## config.mk

```make
export PLATFORM = ihp-sg13g2
export DESIGN_NAME = comparator
export DESIGN_NICKNAME = d
export VERILOG_FILES = /design/src/rtl/comparator_pkg.sv /design/src/rtl/comparator_core.sv /design/src/rtl/comparator.sv
export SDC_FILE = /design/constraint.sdc
export NUM_CORES = 1
export LEC_CHECK = 0
export BUFFER_PORTS_ARGS = -buffer_cell sg13g2_buf_2
export CORE_AREA = 18 18 81 84
export CTS_BUF_LIST = sg13g2_buf_4
export DETAILED_ROUTE_END_ITERATION = 6
export DIE_AREA = 0 0 99 102
export PLACE_DENSITY = 0.3
export SETUP_SLACK_MARGIN = 0.02
export SLEW_MARGIN = 5
export SYNTH_ARGS = -nofsm -noshare
export SYNTH_HDL_FRONTEND = slang
export SYNTH_SLANG_ARGS = --single-unit
```

## constraint.sdc

```tcl
create_clock -name clk -period 1.1 [get_ports clk]
set_input_delay 0.275 -clock clk [delete_from_list [all_inputs] [get_ports clk]]
set_output_delay 0.275 -clock clk [all_outputs]
set_load 0.02 [all_outputs]
```

## src/rtl/comparator_pkg.sv

```systemverilog
// Shared constants for the registered magnitude comparator.
// The one-hot result is ordered {gt, eq, lt}; NONE is only seen during and right after reset.
package comparator_pkg;

    localparam int unsigned DEFAULT_WIDTH = 2;
    localparam int unsigned RES_W         = 3;

    localparam logic [RES_W-1:0] RES_GT   = 3'b100;
    localparam logic [RES_W-1:0] RES_EQ   = 3'b010;
    localparam logic [RES_W-1:0] RES_LT   = 3'b001;
    localparam logic [RES_W-1:0] RES_NONE = 3'b000;

    // Bit positions inside the result vector.
    localparam int unsigned RES_GT_BIT = 2;
    localparam int unsigned RES_EQ_BIT = 1;
    localparam int unsigned RES_LT_BIT = 0;

endpackage

```

## src/rtl/comparator_core.sv

```systemverilog
// Combinational compare of A against B, producing the {gt, eq, lt} one-hot result.
// Configuration macro: COMPARATOR_SIGNED_EN selects two's-complement ordering for gt/lt.
module comparator_core
    import comparator_pkg::*;
#(
    parameter int unsigned WIDTH = DEFAULT_WIDTH
) (
    input  logic [WIDTH-1:0] A,
    input  logic [WIDTH-1:0] B,
    output logic [RES_W-1:0] res_c
);

    logic a_eq_b;
    logic a_gt_b;

    assign a_eq_b = (A == B);

`ifdef COMPARATOR_SIGNED_EN
    // Signed ordering: the MSB carries negative weight.
    assign a_gt_b = ($signed(A) > $signed(B));
`else
    // Unsigned ordering: width-exact, so no overflow case exists.
    assign a_gt_b = (A > B);
`endif

    // Encode the decision; equality wins first so exactly one bit is ever set.
    always_comb begin
        res_c = RES_NONE;
        if (a_eq_b) begin
            res_c = RES_EQ;
        end else if (a_gt_b) begin
            res_c = RES_GT;
        end else begin
            res_c = RES_LT;
        end
    end

endmodule

```

## src/rtl/comparator.sv

```systemverilog
// Registered magnitude comparator: one-cycle latency from A/B to the three flags.
// Configuration macro: COMPARATOR_SIGNED_EN (see comparator_core).
module comparator
    import comparator_pkg::*;
#(
    parameter int unsigned WIDTH = DEFAULT_WIDTH
) (
    input  logic             clk,
    input  logic             rst,
    input  logic [WIDTH-1:0] A,
    input  logic [WIDTH-1:0] B,
    output logic             A_gt_B_reg,
    output logic             A_eq_B_reg,
    output logic             A_lt_B_reg
);

    logic [RES_W-1:0] res_c;
    logic [RES_W-1:0] res_q;

    comparator_core #(
        .WIDTH (WIDTH)
    ) u_core (
        .A     (A),
        .B     (B),
        .res_c (res_c)
    );

    // Flag register: cleared immediately by reset, loads all three flags together.
    always_ff @(posedge clk or posedge rst) begin
        if (rst) begin
            res_q <= RES_NONE;
        end else begin
            res_q <= res_c;
        end
    end

    assign A_gt_B_reg = res_q[RES_GT_BIT];
    assign A_eq_B_reg = res_q[RES_EQ_BIT];
    assign A_lt_B_reg = res_q[RES_LT_BIT];

endmodule

```

==> impl_summary.txt, run 1 <==
----------------------------------------------------
[Layout]
  Area used by sequential logic in the layout ... 147 um^2
  Top reg by flops ... res_q
  Registers with the highest flip-flop counts ... res_q x3
  Number of flip-flops under the largest register name ... 3
  Layout area overhead ... 47.9%
  Final non-filler cell total ... 27
  Layout Cell Area excl Fill ... 376 um^2
  Ant diodes ... 0
  Share of final-layout standard cells stronger than drive strength 1 ... 48.1%
  Final cell utilization of the core ... 9.37%
  Number of fill cells in the layout ... 316
  Net count reported at finish ... 34
  Combined area of the multi-input logic cells ... slightly below 100 um^2

[Floorplanning]
  Effective utilization at floorplan ... roughly 6.3%
  # rows ... 17
  Chip Height ... roughly 100 um
  # IOs ... 9
  Horizontal die dimension ... 99 um
  Tapcell count ... 0
  Floorplan die area ... between 0.01 and 0.015 mm^2
  Floorplan Core Area ... about 0.0040 mm^2

[Status]
  Outcome ... finished clean

[Detailed routing]
  DR WL Metal3 ... 411 um
  Metal4 routed wirelength ... 0 um
  DRT Metal2 WL ... roughly 160 um
  DRC violation count after routing ... 0
  Initial DRC Count ... 7
  Number of search-and-repair iterations in the first detailed-routing pass ... 2
  Mean number of vias per cell ... 5.00
  Total number of vias ... 135
  Routed wire per std cell ... 21.3 um
  Post-detailed-route count of antenna-violating nets ... 0
  Total detailed-routing wirelength ... 575 um

[Placed design]
  Post-place instance area ... 327 um^2
  Detailed Place HPWL ... 489 um
  Placer congestion estimate ... 0.476
  Quantity of I/O buffers inserted on ports ... 8
  Cell count after placement ... 23

[Clocking]
  TritonCTS clock tree ... built
  Post-CTS setup buffer count ... 0
  Gates resized, CTS repair ... 0
  Number of buffers added by the clock tree synthesis step ... 3
  Number of hold buffers added after CTS ... 0
  Clock slew at the register clock pins of the worst setup and hold paths ... ~0.03 ns
  Maximum level of the CTS H-tree ... 1
  CTS Root Cell ... buf_4
  TritonCTS Sinks ... 3
  CTS max path bufs ... 2

[Power]
  Worst supply voltage drop on vdd ... 1.27 mV
  LEAKAGE ... 0.226 uW
  Power density cells ... 876 mW/mm^2
  Overall power consumption ... between 300 and 400 uW

[STA]
  Tightest Pin Transition ... 0.0801 ns
  Total negative slack for setup checks ... 0 ns
  Worst slew margin relative to its limit ... a little over nine tenths
  Final worst-path cycle share ... 62.7%
  Highest achievable clock rate ... between 1000 and 1500 MHz
  Minimum clock period after layout ... 0.689 ns
  Total of endpoints with negative setup slack in the final report ... 0
  Hold Vio Cnt, Final ... 0
  Pins over their fanout limit ... 0
  Final max-slew violation count ... 0
  Unrepaired setup endpoints after global routing ... false

[Setup path]
  Largest stage delay on the critical path ... between 0.15 and 0.2 ns
  Dominant delay contributor by cell family on the critical path ... flip-flops
  CP Data Arrival Time ... 0.41 ns
  Buffers and inverters on the worst path ... 1
  Slowest cell on crit path ... dfrbpq_1
  Data required time of the critical path ... 0.82 ns
  Critical path capture point type ... output port
  Critical path class ... reg2out
  Cells traversed along the worst timing path ... buf_2
  Critical path startpoint category ... register
  Critical Path Fanout Max ... 1

[Synthesis]
  Top-area cell type share of the netlist area ... slightly below 60%
  Mean cell area of the mapped netlist ... 16.9 um^2
  Flip-flop and latch count after synthesis ... 3
  Most numerous cell types in the synthesized netlist ... dfrbpq_1, nor2_1, inv_1, nor2b_2
  Number of distinct standard cells referenced by the synthesized netlist ... 9
  Sequential-to-total area share from yosys stat ... ~58%
  Cell Area, Synth ... between 200 and 300 um^2
  Number of instances in the synthesized netlist ... 15
  Cell accounting for the most synthesized area ... dfrbpq_1
  Post-synthesis net count ... 21
  Synth warnings ... 1
  Cells taking the most area after synthesis ... dfrbpq_1, nor2b_2, nor2_1
  Top FF cell, synth ... dfrbpq_1

[GRT]
  Sum of overflow across all layers after global routing ... 0
  Global-route usage over all layers ... 1.01%
  Wire length of the first global-routing pass ... 878 um
  Number of global-route vias before repair ... 148
  Initial antenna violation count ... 0
  Maximum number of pins on one net before global-route repair ... 5

[Min path]
  Hold path depth ... 2
  Hold/Removal Path Class ... in2reg
  Worst-case hold path end point ... res_q[2]$_DFF_PP0_
  Startpoint of the tightest hold check path ... B[1]

[Flow run]
  Total of max-cap violations ... 0

----------------------------------------------------
==> cell type report <==
type / count / area share, %
Inverter: 2 / 2.90
Clock buffer: 3 / 11.6
Multi-Input combinational cell: 10 / 25.6
Clock inverter: 1 / 1.45
Sequential cell: 3 / 39.1
Timing Repair Buffer: 8 / 19.3
==> power by group <==
group	switching [uW]	total (uW)	internal [uW]
logic	17.4	33.1	15.7
clock network	36.3	138	102
registers	1.05	158	157
==> layer usage <==
| layer | share of wire, % | vias up | global-route usage, % |
|---|---|---|---|
| Metal1 | - | 74 | - |
| Metal2 | 28 | 61 | 1.46 |
| Metal3 | 71 | 0 | 2.45 |
| Metal4 | 0 | 0 | 0 |
| Metal5 | 0 | - | 0 |
==> cells in the final DEF, fill, tap and decap left out <==
cell type	instances
nor3_1	1
nor2b_2	2
buf_2	8
buf_4	3
a21oi_1	1
o21ai_1	1
inv_1	3
nor2_1	3
xor2_1	1
dfrbpq_1	3
nand2_1	1
==> metrics by stage <==
step,hold slack [ns],worst slack [ns]
floorplan,0.356,0.501
global placement,0.464,0.373
detailed placement,0.445,0.391
CTS,0.283,0.401
global route,0.285,0.377
finish,0.284,0.411
==> cells by family after synthesis <==
family	Yosys count	share of synthesized area, %
xor gates and xnor gates	1	5.71
AOI/OAI and AO/OA	2	7.14
and+or+nand+nor	7	25.0
buffers and inverters	2	4.29
DFF	3	57.9
==> how the worst max path moves through the flow <==
stage	start	to	slack (ns)	cells after the start
floorplan	B[0]	res_q[0]$_DFF_PP0_	0.50	3
global placement	A[0]	res_q[2]$_DFF_PP0_	0.37	4
detailed placement	B[0]	res_q[0]$_DFF_PP0_	0.39	4
CTS	res_q[1]$_DFF_PP0_	A_eq_B_reg	0.40	1
global route	res_q[1]$_DFF_PP0_	A_eq_B_reg	0.38	1
finish	res_q[1]$_DFF_PP0_	A_eq_B_reg	0.41	1
Note: power is estimated with default switching activity, not from simulation.
==> run 2, diff against run 1 <==
clock period = 0.8 ns   (was 1.1 ns; I/O delays follow)
==> impl_summary.txt, run 2 (synthesis results as in run 1) <==
----------------------------------------------------
[Min path]
  Hold path depth ... 2
  Hold/Removal Path Class ... in2reg
  Startpoint of the tightest hold check path ... B[1]
  Worst-case hold path end point ... res_q[2]$_DFF_PP0_

[Floorplanning]
  Chip Height ... 102 um
  Floorplan die area ... just over 0.01 mm^2
  Horizontal die dimension ... between 90 and 100 um
  Effective utilization at floorplan ... 6.33%
  Floorplan Core Area ... 0.00401 mm^2
  Tapcell count ... 0
  # rows ... 17
  # IOs ... 9

[Power]
  Sequential power share ... 48.1%
  LEAKAGE ... 0.226 uW
  Power density cells ... ~1200 mW/mm^2
  Switching power as a share of total power ... 16.6%
  Switching pwr ... between 70 and 80 uW
  Clock power frac ... 41.9%
  Worst supply voltage drop on vdd ... 3.46 mV
  Internal power ... 377 uW
  Fraction of power consumed by combinational cells ... 10.1%

[STA]
  Hold Vio Cnt, Final ... 0
  Min setup slack post-route ... approximately 0.19 ns
  Pins over their fanout limit ... 0
  Unrepaired setup endpoints after global routing ... false
  Final worst-path cycle share ... 76.7%
  Highest achievable clock rate ... roughly 1600 MHz
  Minimum clock period after layout ... roughly 0.61 ns
  Final max-slew violation count ... 0
  Total negative slack for setup checks ... 0 ns
  Worst slew margin relative to its limit ... a little over nine tenths
  Tightest Pin Transition ... 0.0960 ns
  Total of endpoints with negative setup slack in the final report ... 0

[Detailed routing]
  Post-detailed-route count of antenna-violating nets ... 0
  Initial DRC Count ... 2
  Number of search-and-repair iterations in the first detailed-routing pass ... 2
  Total detailed-routing wirelength ... roughly 600 um
  DRC violation count after routing ... 0
  Routed wire per std cell ... around 22 um
  Total number of vias ... between 100 and 150
  Mean number of vias per cell ... 4.78

[Clocking]
  Maximum level of the CTS H-tree ... 1
  CTS Root Cell ... buf_4
  Post-CTS setup buffer count ... 0
  Number of hold buffers added after CTS ... 0
  Number of buffers added by the clock tree synthesis step ... 3
  TritonCTS clock tree ... built
  CTS max path bufs ... 2
  Clock slew at the register clock pins of the worst setup and hold paths ... 0.03 ns
  TritonCTS Sinks ... 3
  Gates resized, CTS repair ... 0

[Setup path]
  Slowest cell on crit path ... dfrbpq_1
  Dominant delay contributor by cell family on the critical path ... flip-flops
  Critical path startpoint category ... register
  Largest stage delay on the critical path ... between 0.15 and 0.2 ns
  Cells traversed along the worst timing path ... buf_2
  Buffers and inverters on the worst path ... 1
  Count of cell instances traversed by the critical path ... 1
  Critical path capture point type ... output port
  Data required time of the critical path ... 0.60 ns
  Critical path class ... reg2out
  CP Data Arrival Time ... 0.41 ns
  Critical Path Fanout Max ... 1

[GRT]
  Number of global-route vias before repair ... 138
  Sum of overflow across all layers after global routing ... 0
  Wire length of the first global-routing pass ... around 930 um
  Initial antenna violation count ... 0
  Global-route usage over all layers ... 1.00%
  Maximum number of pins on one net before global-route repair ... 5

[Layout]
  Area used by sequential logic in the layout ... 147 um^2
  Share of final-layout standard cells stronger than drive strength 1 ... 48.1%
  Layout Cell Area excl Fill ... 376 um^2
  Combined area of the multi-input logic cells ... approximately 96 um^2
  Registers with the highest flip-flop counts ... res_q x3
  Number of flip-flops under the largest register name ... 3
  Most frequent cells in the layout ... buf_2, inv_1, nor2_1, buf_4, dfrbpq_1
  Layout area overhead ... 47.9%
  Top reg by flops ... res_q
  Number of fill cells in the layout ... 316
  Net count reported at finish ... 34
  Most common cell after layout, fill and taps aside ... buf_2
  Ant diodes ... 0

[Status]
  Outcome ... finished clean

[Placed design]
  Quantity of I/O buffers inserted on ports ... 8
  Placer congestion estimate ... 0.477
  Post-place instance area ... 327 um^2
  Worst setup slack after placement ... 0.148 ns

[Flow run]
  Total of max-cap violations ... 0

----------------------------------------------------
[run 2: cell counts in the layout (fill, tap and decap cells not counted)]
Identical to the previous run, type by type.
[run 2: through the flow]
step	power [uW]	hold WS [ns]	util [%]	cells
2_1_floorplan	242	0.281	-	15
3_3_place_gp	265	0.389	8.14	23
3_5_place_dp	266	0.386	8.14	23
4_1_cts	459	0.226	9.37	27
5_1_grt	476	0.233	9.37	27
6_report	452	0.221	9.37	27
[run 2: how the worst max path moves through the flow]
stage                  startpoint                  to
6_report       res_q[1]$_DFF_PP0_          A_eq_B_reg
5_1_grt        res_q[1]$_DFF_PP0_          A_eq_B_reg
4_1_cts        res_q[1]$_DFF_PP0_          A_eq_B_reg
3_5_place_dp                 A[0]  res_q[2]$_DFF_PP0_
3_3_place_gp                 A[0]  res_q[2]$_DFF_PP0_
2_1_floorplan                B[0]  res_q[0]$_DFF_PP0_
[run 2: power groups by stage]
stage                     clock network, uW  registers [uW]  logic (uW)
after CTS                               195             217        47.0
after detailed placement                  0             219        46.9
final                                   189             217        45.6
after global placement                    0             219        46.4
after global routing                    207             218        51.5
after floorplan                           0             226        15.4
[run 2: final cells by class]
cell class	count	area share, %
clock buffers	3	11.6
clock inverters	1	1.45
repair buffers	8	19.3
multi-input cells	10	25.6
flip-flops and latches	3	39.1
inverters	2	2.90
[run 2: metal layers]
layer	up-vias	wire length (um)	track usage, %
Metal4	0	0	0
Metal1	74	-	-
Metal2	55	216	1.93
Metal3	0	368	2.04
Metal5	-	0	0
==> run 3, diff against run 2 <==
ABC_AREA = 1   (was default)
==> impl_summary.txt, run 3 <==
----------------------------------------------------
[Synthesis]
  Count leader, synth ... nand2_2
  Synth warnings ... 1
  Top FF cell, synth ... dfrbpq_1
  Sequential-to-total area share from yosys stat ... 51.6%
  Flip-flop and latch count after synthesis ... 3
  Mean cell area of the mapped netlist ... 15.0 um^2
  Cell Area, Synth ... 285 um^2
  Post-synthesis net count ... 25
  Number of instances in the synthesized netlist ... 19
  Cell accounting for the most synthesized area ... dfrbpq_1
  Most numerous cell types in the synthesized netlist ... nand2_2, inv_1, dfrbpq_1, a21oi_1, inv_2
  Number of distinct standard cells referenced by the synthesized netlist ... 8
  Top-area cell type share of the netlist area ... 51.6%
  Cells taking the most area after synthesis ... dfrbpq_1, nand2_2, inv_1

[Placed design]
  Detailed Place HPWL ... a little over 500 um
  Quantity of I/O buffers inserted on ports ... 8
  Placer congestion estimate ... 0.456
  Cell count after placement ... 27

[Clocking]
  CTS Root Cell ... buf_4
  Post-CTS setup buffer count ... 0
  TritonCTS clock tree ... built
  Number of buffers added by the clock tree synthesis step ... 3
  Gates resized, CTS repair ... 0
  TritonCTS Sinks ... 3
  Number of hold buffers added after CTS ... 0
  Maximum level of the CTS H-tree ... 1
  CTS max path bufs ... 2
  Clock slew at the register clock pins of the worst setup and hold paths ... 0.03 ns

[GRT]
  Number of global-route vias before repair ... 163
  Initial antenna violation count ... 0
  Maximum number of pins on one net before global-route repair ... 4
  Wire length of the first global-routing pass ... around 1000 um
  Global-route usage over all layers ... 1.05%
  Sum of overflow across all layers after global routing ... 0

[Detailed routing]
  Routed wire per std cell ... 19.5 um
  Number of search-and-repair iterations in the first detailed-routing pass ... 3
  Post-detailed-route count of antenna-violating nets ... 0
  Mean number of vias per cell ... 4.35
  DRC violation count after routing ... 0
  Total number of vias ... 135
  Total detailed-routing wirelength ... 606 um
  Initial DRC Count ... 8

[Setup path]
  Data required time of the critical path ... ~0.60 ns
  Dominant delay contributor by cell family on the critical path ... flip-flops
  Critical path class ... reg2out
  Critical Path Fanout Max ... 1
  Critical path startpoint category ... register
  Slowest cell on crit path ... dfrbpq_1
  Cells traversed along the worst timing path ... buf_2
  Critical path capture point type ... output port
  Largest stage delay on the critical path ... between 0.15 and 0.2 ns
  CP Data Arrival Time ... just over 0.4 ns
  Buffers and inverters on the worst path ... 1

[Floorplanning]
  Chip Height ... 102 um
  # rows ... 17
  Floorplan Core Area ... between 0.004 and 0.005 mm^2
  Floorplan die area ... 0.0101 mm^2
  Tapcell count ... 0
  # IOs ... 9
  Horizontal die dimension ... 99 um
  Effective utilization at floorplan ... 7.10%

[STA]
  Minimum clock period after layout ... 0.614 ns
  Tightest Pin Transition ... 0.0802 ns
  Unrepaired setup endpoints after global routing ... false
  Final max-slew violation count ... 0
  Hold Vio Cnt, Final ... 0
  Final worst-path cycle share ... 76.8%
  Worst slew margin relative to its limit ... 96.8%
  Total of endpoints with negative setup slack in the final report ... 0
  Pins over their fanout limit ... 0
  Total negative slack for setup checks ... 0 ns
  Highest achievable clock rate ... 1630 MHz

[Min path]
  Hold/Removal Path Class ... in2reg

[Layout]
  Net count reported at finish ... 38
  Number of flip-flops under the largest register name ... 3
  Share of final-layout standard cells stronger than drive strength 1 ... 64.5%
  Most common cell after layout, fill and taps aside ... buf_2
  Most frequent cells in the layout ... buf_2, inv_1, nand2_2
  Final non-filler cell total ... 31
  Ant diodes ... 0
  Final cell utilization of the core ... 10.1%
  Layout area overhead ... 42.7%
  Top reg by flops ... res_q
  Registers with the highest flip-flop counts ... res_q x3

[Flow run]
  Total of max-cap violations ... 0

[Power]
  LEAKAGE ... 0.225 uW
  Power density cells ... 1120 mW/mm^2
  Worst supply voltage drop on vdd ... around 0.72 mV
  Overall power consumption ... between 400 and 500 uW

[Status]
  Outcome ... finished clean

----------------------------------------------------
## run 3: cells by family (layout without fill, tap and decap cells)
logic type | after synthesis | in the layout | share of synthesized area, %
AND/OR/NAND/NOR | 7 | 7 | 25.5
buffers and inverters | 7 | 19 | 16.6
flip-flops | 3 | 3 | 51.6
AO/OA/AOI/OAI | 2 | 2 | 6.37
## run 3: layout make-up
class	instances	area, um^2
Inverter	7	47.2
Multi-Input combinational cell	9	90.7
Clock inverter	1	5.44
Timing Repair Buffer	8	72.6
Clock buffer	3	43.5
Fill cell	311	3600
Sequential cell	3	147
## run 3: metrics by stage
step	setup WS (ns)	area [um^2]	hold slack, ns
after floorplan	0.339	285	0.309
after global placement	0.228	357	0.400
after CTS	0.175	406	0.241
final	0.186	406	0.239
after global routing	0.155	406	0.250
after detailed placement	0.229	357	0.401
## run 3: path summary, 6_finish.rpt
path / startpoint / end / slack (ns) / depth (start not counted)
worst max-delay path: res_q[0]$_DFF_PP0_ / A_lt_B_reg / 0.19 / 1
worst min-delay path: A[0] / res_q[2]$_DFF_PP0_ / 0.24 / 3
max in group asynchronous: rst / res_q[0]$_DFF_PP0_ / 0.49 / 2
min in group asynchronous: rst / res_q[2]$_DFF_PP0_ / 0.29 / 2
## run 3: report_power, final
part | total, uW | internal, uW | switching [uW]
clock | 191 | 140 | 51.2
combinational | 47.4 | 20.3 | 27.1
sequential | 217 | 216 | 1.65
total | 456 | 376 | 80.0
## run 3: layer usage
metal / vias up / routed length [um] / track usage [%]
Metal5: - / 0 / 0
Metal4: 0 / 0 / 0
Metal3: 0 / 298 / 1.90
Metal2: 56 / 307 / 2.35
Metal1: 79 / - / -
